<file path="src/rtl/qrs_search_scheduler.sv">
// QRS search-window scheduler: refractory blanking, RR-scaled search timeout and
// searchback request handshake around the R-peak detector FSM.
module qrs_search_scheduler #(
    parameter int unsigned CTR_WIDTH       = 24,
    parameter int unsigned DATA_WIDTH      = 11,
    parameter int unsigned REFRACT_SAMPLES = 50,
    parameter int unsigned DEFAULT_RR      = 200
) (
    input  logic                  i_clk,
    input  logic                  i_nrst,
    input  logic                  i_ce,
    input  logic [CTR_WIDTH-1:0]  i_ctr,
    input  logic                  i_alg_active,
    input  logic                  i_qrs_search_en,
    input  logic [DATA_WIDTH-1:0] i_rr_period,
    input  logic                  i_rr_period_updated,
    input  logic                  i_extremum_found,
    input  logic                  i_sb_ack,
    input  logic                  i_sb_hit,
    output logic                  o_window_open,
    output logic                  o_sb_req,
    output logic [CTR_WIDTH-1:0]  o_sb_start,
    output logic [CTR_WIDTH-1:0]  o_sb_end,
    output logic [7:0]            o_missed_cnt,
    output logic [1:0]            o_state
);

    localparam int unsigned RefrW = $clog2(REFRACT_SAMPLES + 1);
    localparam logic [RefrW-1:0]     RefrLoad = RefrW'(REFRACT_SAMPLES);
    localparam logic [CTR_WIDTH-1:0] RefrCtr  = CTR_WIDTH'(REFRACT_SAMPLES);

    typedef enum logic [1:0] {
        StIdle    = 2'd0,
        StSearch  = 2'd1,
        StRefract = 2'd2,
        StSbWait  = 2'd3
    } state_e;

    state_e                state_q, state_d;
    logic [DATA_WIDTH-1:0] rr_eff_q, rr_eff_d;
    logic [CTR_WIDTH-1:0]  win_start_q, win_start_d;
    logic [CTR_WIDTH-1:0]  last_peak_q, last_peak_d;
    logic [RefrW-1:0]      refr_cnt_q, refr_cnt_d;
    logic [CTR_WIDTH-1:0]  sb_start_q, sb_start_d;
    logic [CTR_WIDTH-1:0]  sb_end_q, sb_end_d;
    logic [7:0]            missed_q, missed_d;

    logic [CTR_WIDTH-1:0]  rr_ext;
    logic [CTR_WIDTH-1:0]  timeout;
    logic [CTR_WIDTH-1:0]  elapsed;

    // ~1.625 * RR; modular subtraction keeps elapsed correct across counter wrap
    assign rr_ext  = CTR_WIDTH'(rr_eff_q);
    assign timeout = rr_ext + (rr_ext >> 1) + (rr_ext >> 3);
    assign elapsed = i_ctr - win_start_q;

    always_comb begin
        state_d     = state_q;
        rr_eff_d    = rr_eff_q;
        win_start_d = win_start_q;
        last_peak_d = last_peak_q;
        refr_cnt_d  = refr_cnt_q;
        sb_start_d  = sb_start_q;
        sb_end_d    = sb_end_q;
        missed_d    = missed_q;

        if (i_rr_period_updated && (i_rr_period != '0)) begin
            rr_eff_d = i_rr_period;
        end

        if (!i_alg_active) begin
            state_d = StIdle;
        end else begin
            unique case (state_q)
                StIdle: begin
                    if (i_qrs_search_en) begin
                        win_start_d = i_ctr;
                        state_d     = StSearch;
                    end
                end
                StSearch: begin
                    if (i_extremum_found) begin
                        last_peak_d = i_ctr;
                        refr_cnt_d  = RefrLoad;
                        state_d     = StRefract;
                    end else if (i_ce && (elapsed >= timeout)) begin
                        sb_start_d = last_peak_q + RefrCtr;
                        sb_end_d   = i_ctr;
                        state_d    = StSbWait;
                    end
                end
                StRefract: begin
                    if (i_ce) begin
                        refr_cnt_d = refr_cnt_q - RefrW'(1);
                        if (refr_cnt_q == RefrW'(1)) begin
                            win_start_d = i_ctr + CTR_WIDTH'(1);
                            state_d     = StSearch;
                        end
                    end
                end
                StSbWait: begin
                    if (i_sb_ack) begin
                        if (i_sb_hit) begin
                            last_peak_d = i_ctr;
                            refr_cnt_d  = RefrLoad;
                            state_d     = StRefract;
                        end else begin
                            if (missed_q != 8'hFF) begin
                                missed_d = missed_q + 8'd1;
                            end
                            win_start_d = i_ctr;
                            state_d     = StSearch;
                        end
                    end
                end
                default: state_d = StIdle;
            endcase
        end
    end

    always_ff @(posedge i_clk or negedge i_nrst) begin
        if (!i_nrst) begin
            state_q     <= StIdle;
            rr_eff_q    <= DATA_WIDTH'(DEFAULT_RR);
            win_start_q <= '0;
            last_peak_q <= '0;
            refr_cnt_q  <= '0;
            sb_start_q  <= '0;
            sb_end_q    <= '0;
            missed_q    <= '0;
        end else begin
            state_q     <= state_d;
            rr_eff_q    <= rr_eff_d;
            win_start_q <= win_start_d;
            last_peak_q <= last_peak_d;
            refr_cnt_q  <= refr_cnt_d;
            sb_start_q  <= sb_start_d;
            sb_end_q    <= sb_end_d;
            missed_q    <= missed_d;
        end
    end

    assign o_window_open = (state_q == StSearch);
    assign o_sb_req      = (state_q == StSbWait);
    assign o_sb_start    = sb_start_q;
    assign o_sb_end      = sb_end_q;
    assign o_missed_cnt  = missed_q;
    assign o_state       = state_q;

endmodule

</file>
<file path="config.mk">
export PLATFORM = ihp-sg13g2
export DESIGN_NAME = qrs_search_scheduler
export DESIGN_NICKNAME = d
export VERILOG_FILES = /design/src/rtl/qrs_search_scheduler.sv
export SDC_FILE = /design/constraint.sdc
export NUM_CORES = 1
export LEC_CHECK = 0
export BUFFER_PORTS_ARGS = -buffer_cell sg13g2_buf_2
export CORE_MARGIN = 20
export CORE_UTILIZATION = 35
export DETAILED_ROUTE_END_ITERATION = 8
export HOLD_SLACK_MARGIN = 0.05
export SLEW_MARGIN = 20
export SYNTH_ARGS = -nofsm -noshare
export SYNTH_HDL_FRONTEND = slang
export SYNTH_SLANG_ARGS = --single-unit
</file>
<file path="constraint.sdc">
create_clock -name i_clk -period 3.7 [get_ports i_clk]
set_input_delay 0.555 -clock i_clk [delete_from_list [all_inputs] [get_ports i_clk]]
set_output_delay 0.555 -clock i_clk [all_outputs]
set_load 0.05 [all_outputs]
</file>
==> out/summary.txt <==
final antenna-violating net count = 0
Hold-fix buffers, CTS = 0
class of the worst hold path = reg2reg
fill count = 2850
simple-gate area share of the yosys netlist = 23.96%
die width = 256.8 um
critical path launch point type = flip-flop
crit-path cells = buf_1 > buf_1 > inv_1 > o21ai_1 > nand3_1 > a21o_1 > a221oi_1 > mux2_1 > nand2_1 > o21ai_1 > a221oi_1 > nor4_2 > o21ai_1 > buf_8 > buf_1 > mux2_1
area fraction of the dominant cell type after synthesis = 36.62%
routed wl Metal4 = 615 um
xor/xnor share of the synthesized area = 9.263%
Slew Limit Fails = 0
max-fanout violation count = 1
Crit Path Max Fanout = 8
n_taps = 0
CP Class = reg2reg
Antenna diodes = 0
RSZ-0062 raised after global routing = no
area grow syn2layout = 12.55%
vias in the first global route = 7980
Worst VDD drop = 2772 uV
WP data arrival = 3.37 ns
Period Utilization, post-route = 84.46%
highest metal used = Metal5
Period minus WS final = 3.125 ns
Final Skew = 0.01152 ns
DRT Pass-1 Iters = 4
DIE HEIGHT = 256.8 um
post-DP HPWL = 24.75 mm
ranking of synthesized cells by area = dfrbpq_1, mux2_1, xnor2_1
WL/cell = 25.31 um
CTS tree = done
Power Density = 351.5 nW/um^2
wl on Metal2 = 15.30 mm
Leak = 1819 nW
Worst Tran Pin Value = 0.5884 ns
DIE AREA = 65960 um^2
CP Capture Type = flip-flop
first-pass GRT wire length = 49.36 mm
cts repair resizes = 0
Hold Vio Cnt, Final = 0
largest area contributor in the netlist = dfrbpq_1
Peak Freq = 320.0 MHz
TNS Setup = 0 ns
vias post-DR = 7737
Top Ports = 104
initial antenna violation count = 0
Post-CTS Setup Bufs = 0
layout cell share with drive strength beyond 1 = 13.76%
Worst path slowest cell = a221oi_1
MaxCap Viol Count = 0
Vias/cell = 6.224
core area = 45820 um^2
footprint of the multi-input gates = 9143 um^2
RePlAce Congestion = 0.5262
Total GRT Usage = 6.262%
mux cell area share after synthesis = 9.814%
failing checks = fanout limit
Cell Area, Synth = 16450 um^2
clock sinks = 123
H-tree depth = 5
slowest cell delay on critical path = 0.32 ns
Metal3 WL = 15.53 mm
TritonCTS buffer count = 49
FF+latch count, synth = 123
largest family of logic cells by synthesized area = simple AND/OR/NAND/NOR gates
Port Buffer Count = 103
register area = 6026 um^2
DRC violation count after routing = 0
Overflow after GRT = 0
compound-cell area share of the yosys netlist = 12.52%
post-synthesis sequential area ratio = 36.62%
synth unique cells = 38
CP required = 3.94 ns
DRT Wirelength = 31.47 mm
setup violators final = 0
final hold slack = 0.2931 ns
CTS max path bufs = 3
Initial Util = 35.91%
syn nets = 1127
Max-slew headroom = 76.54%
initial DRC count = 299
status = finished with violations
Final nets = 1284
Syn Inst Count = 1083
syn avg cell area = 15.19 um^2
Clock Tree Root = buf_8
largest net degree at the start of global routing = 17
Synth warnings = 1
Worst-Skew Late Latency = 0.37 ns
FP Rows = 56
Clock Pin Slew Worst Setup and Hold Paths = 0.02 ns
Primary FF master, synth = dfrbpq_1
-- logic make-up (layout without fill, tap and decap cells) --
family / after synthesis / in the layout
buffers and inverters: 125 / 285
AND/OR/NAND/NOR: 439 / 439
multiplexers: 89 / 89
XOR/XNOR: 105 / 105
AO/OA/AOI/OAI: 202 / 202
flip-flops: 123 / 123
-- metal layers --
metal	GRT usage, %	vias to the layer above
Metal2	13.91	3472
Metal3	11.35	136
Metal4	0	2
Metal1	-	4127
Metal5	0	-
-- where the power goes --
part | internal, W | total [W] | switching [W]
logic | 0.000832 | 0.00203 | 0.00120
registers | 0.00242 | 0.00266 | 0.000242
clock network | 0.00128 | 0.00181 | 0.000527
-- sequential cells by signal, indices dropped and copies added, names as in the netlist --
| register | count |
|---|---|
| o_sb_end | 24 |
| rr_eff_q | 11 |
| refr_cnt_q | 6 |
| o_missed_cnt | 8 |
| last_peak_q | 24 |
| win_start_q | 24 |
| o_sb_start | 24 |
| o_state | 2 |
-- metrics by stage --
stage | utilization (%) | instance area [um^2] | power (W) | setup slack (ns) | instances
final | 40.41 | 18520 | 0.006509 | 0.5750 | 1243
after CTS | 40.41 | 18520 | 0.006550 | 0.5826 | 1243
after detailed placement | 37.07 | 16990 | 0.004717 | 0.3485 | 1189
after floorplan | - | 16450 | 0.004241 | 0.8967 | 1083
after global placement | 37.07 | 16990 | 0.004690 | 0.3695 | 1189
after global routing | 40.41 | 18520 | 0.006848 | 0.3050 | 1243
-- synthesized netlist by cell type (3+ instances only) --
| cell | instances |
|---|---|
| a221oi_1 | 22 |
| nand4_1 | 18 |
| nand2b_1 | 50 |
| nor3_1 | 25 |
| inv_1 | 35 |
| a21oi_1 | 68 |
| and3_1 | 12 |
| and4_1 | 11 |
| dfrbpq_1 | 123 |
| nor4_2 | 3 |
| nand3b_1 | 8 |
| buf_4 | 15 |
| or2_1 | 9 |
| nor2b_1 | 35 |
| nor2b_2 | 3 |
| and2_1 | 24 |
| or4_1 | 6 |
| nor2_1 | 98 |
| buf_2 | 28 |
| o21ai_1 | 76 |
| buf_8 | 8 |
| a21o_1 | 20 |
| nand3_1 | 41 |
| xor2_1 | 38 |
| nor4_1 | 8 |
| xnor2_1 | 67 |
| a22oi_1 | 14 |
| nand2_1 | 82 |
| buf_1 | 33 |
| mux2_1 | 89 |
| buf_16 | 4 |
-- worst max-delay path: cells and delay by family (launching register included) --
kind,cells,cell delay [ns]
AND/OR/NAND/NOR,3,0.49
buffers and inverters,5,0.85
flip-flops,1,0.21
multiplexers,2,0.44
AO/OA/AOI/OAI,6,1.01
-- area by class of cell --
class	count	share of cell area [%]
clock inverter	5	0.1470
sequential	123	32.54
multi-input combinational	835	49.37
clock buffer	49	8.122
inverter	37	1.107
timing repair buffer	194	8.720
-- cell usage in the layout, fill, tap and decap left out, drive strengths merged --
cell type	instances
a21o	21
a21oi	69
a221oi	22
a22oi	14
and2	24
and3	13
and4	11
buf	243
dfrbpq	123
inv	42
mux2	89
nand2	82
nand2b	52
nand3	41
nand3b	8
nand4	18
nor2	100
nor2b	38
nor3	26
nor4	11
o21ai	76
or2	9
or4	6
xnor2	67
xor2	38
-- final timing paths --
check	start	to	slack, ns	cells past startpoint
min reg2reg	o_missed_cnt[3]	o_missed_cnt[3]	0.29	1
max in group asynchronous	i_nrst	rr_eff_q[5]	2.33	5
max reg2reg	rr_eff_q[5]	o_sb_end[10]	0.57	16
min in group asynchronous	i_nrst	win_start_q[13]	0.48	1
min	o_missed_cnt[3]	o_missed_cnt[3]	0.29	1
max	rr_eff_q[5]	o_sb_end[10]	0.57	16
Note: power is estimated with default switching activity, not from simulation.
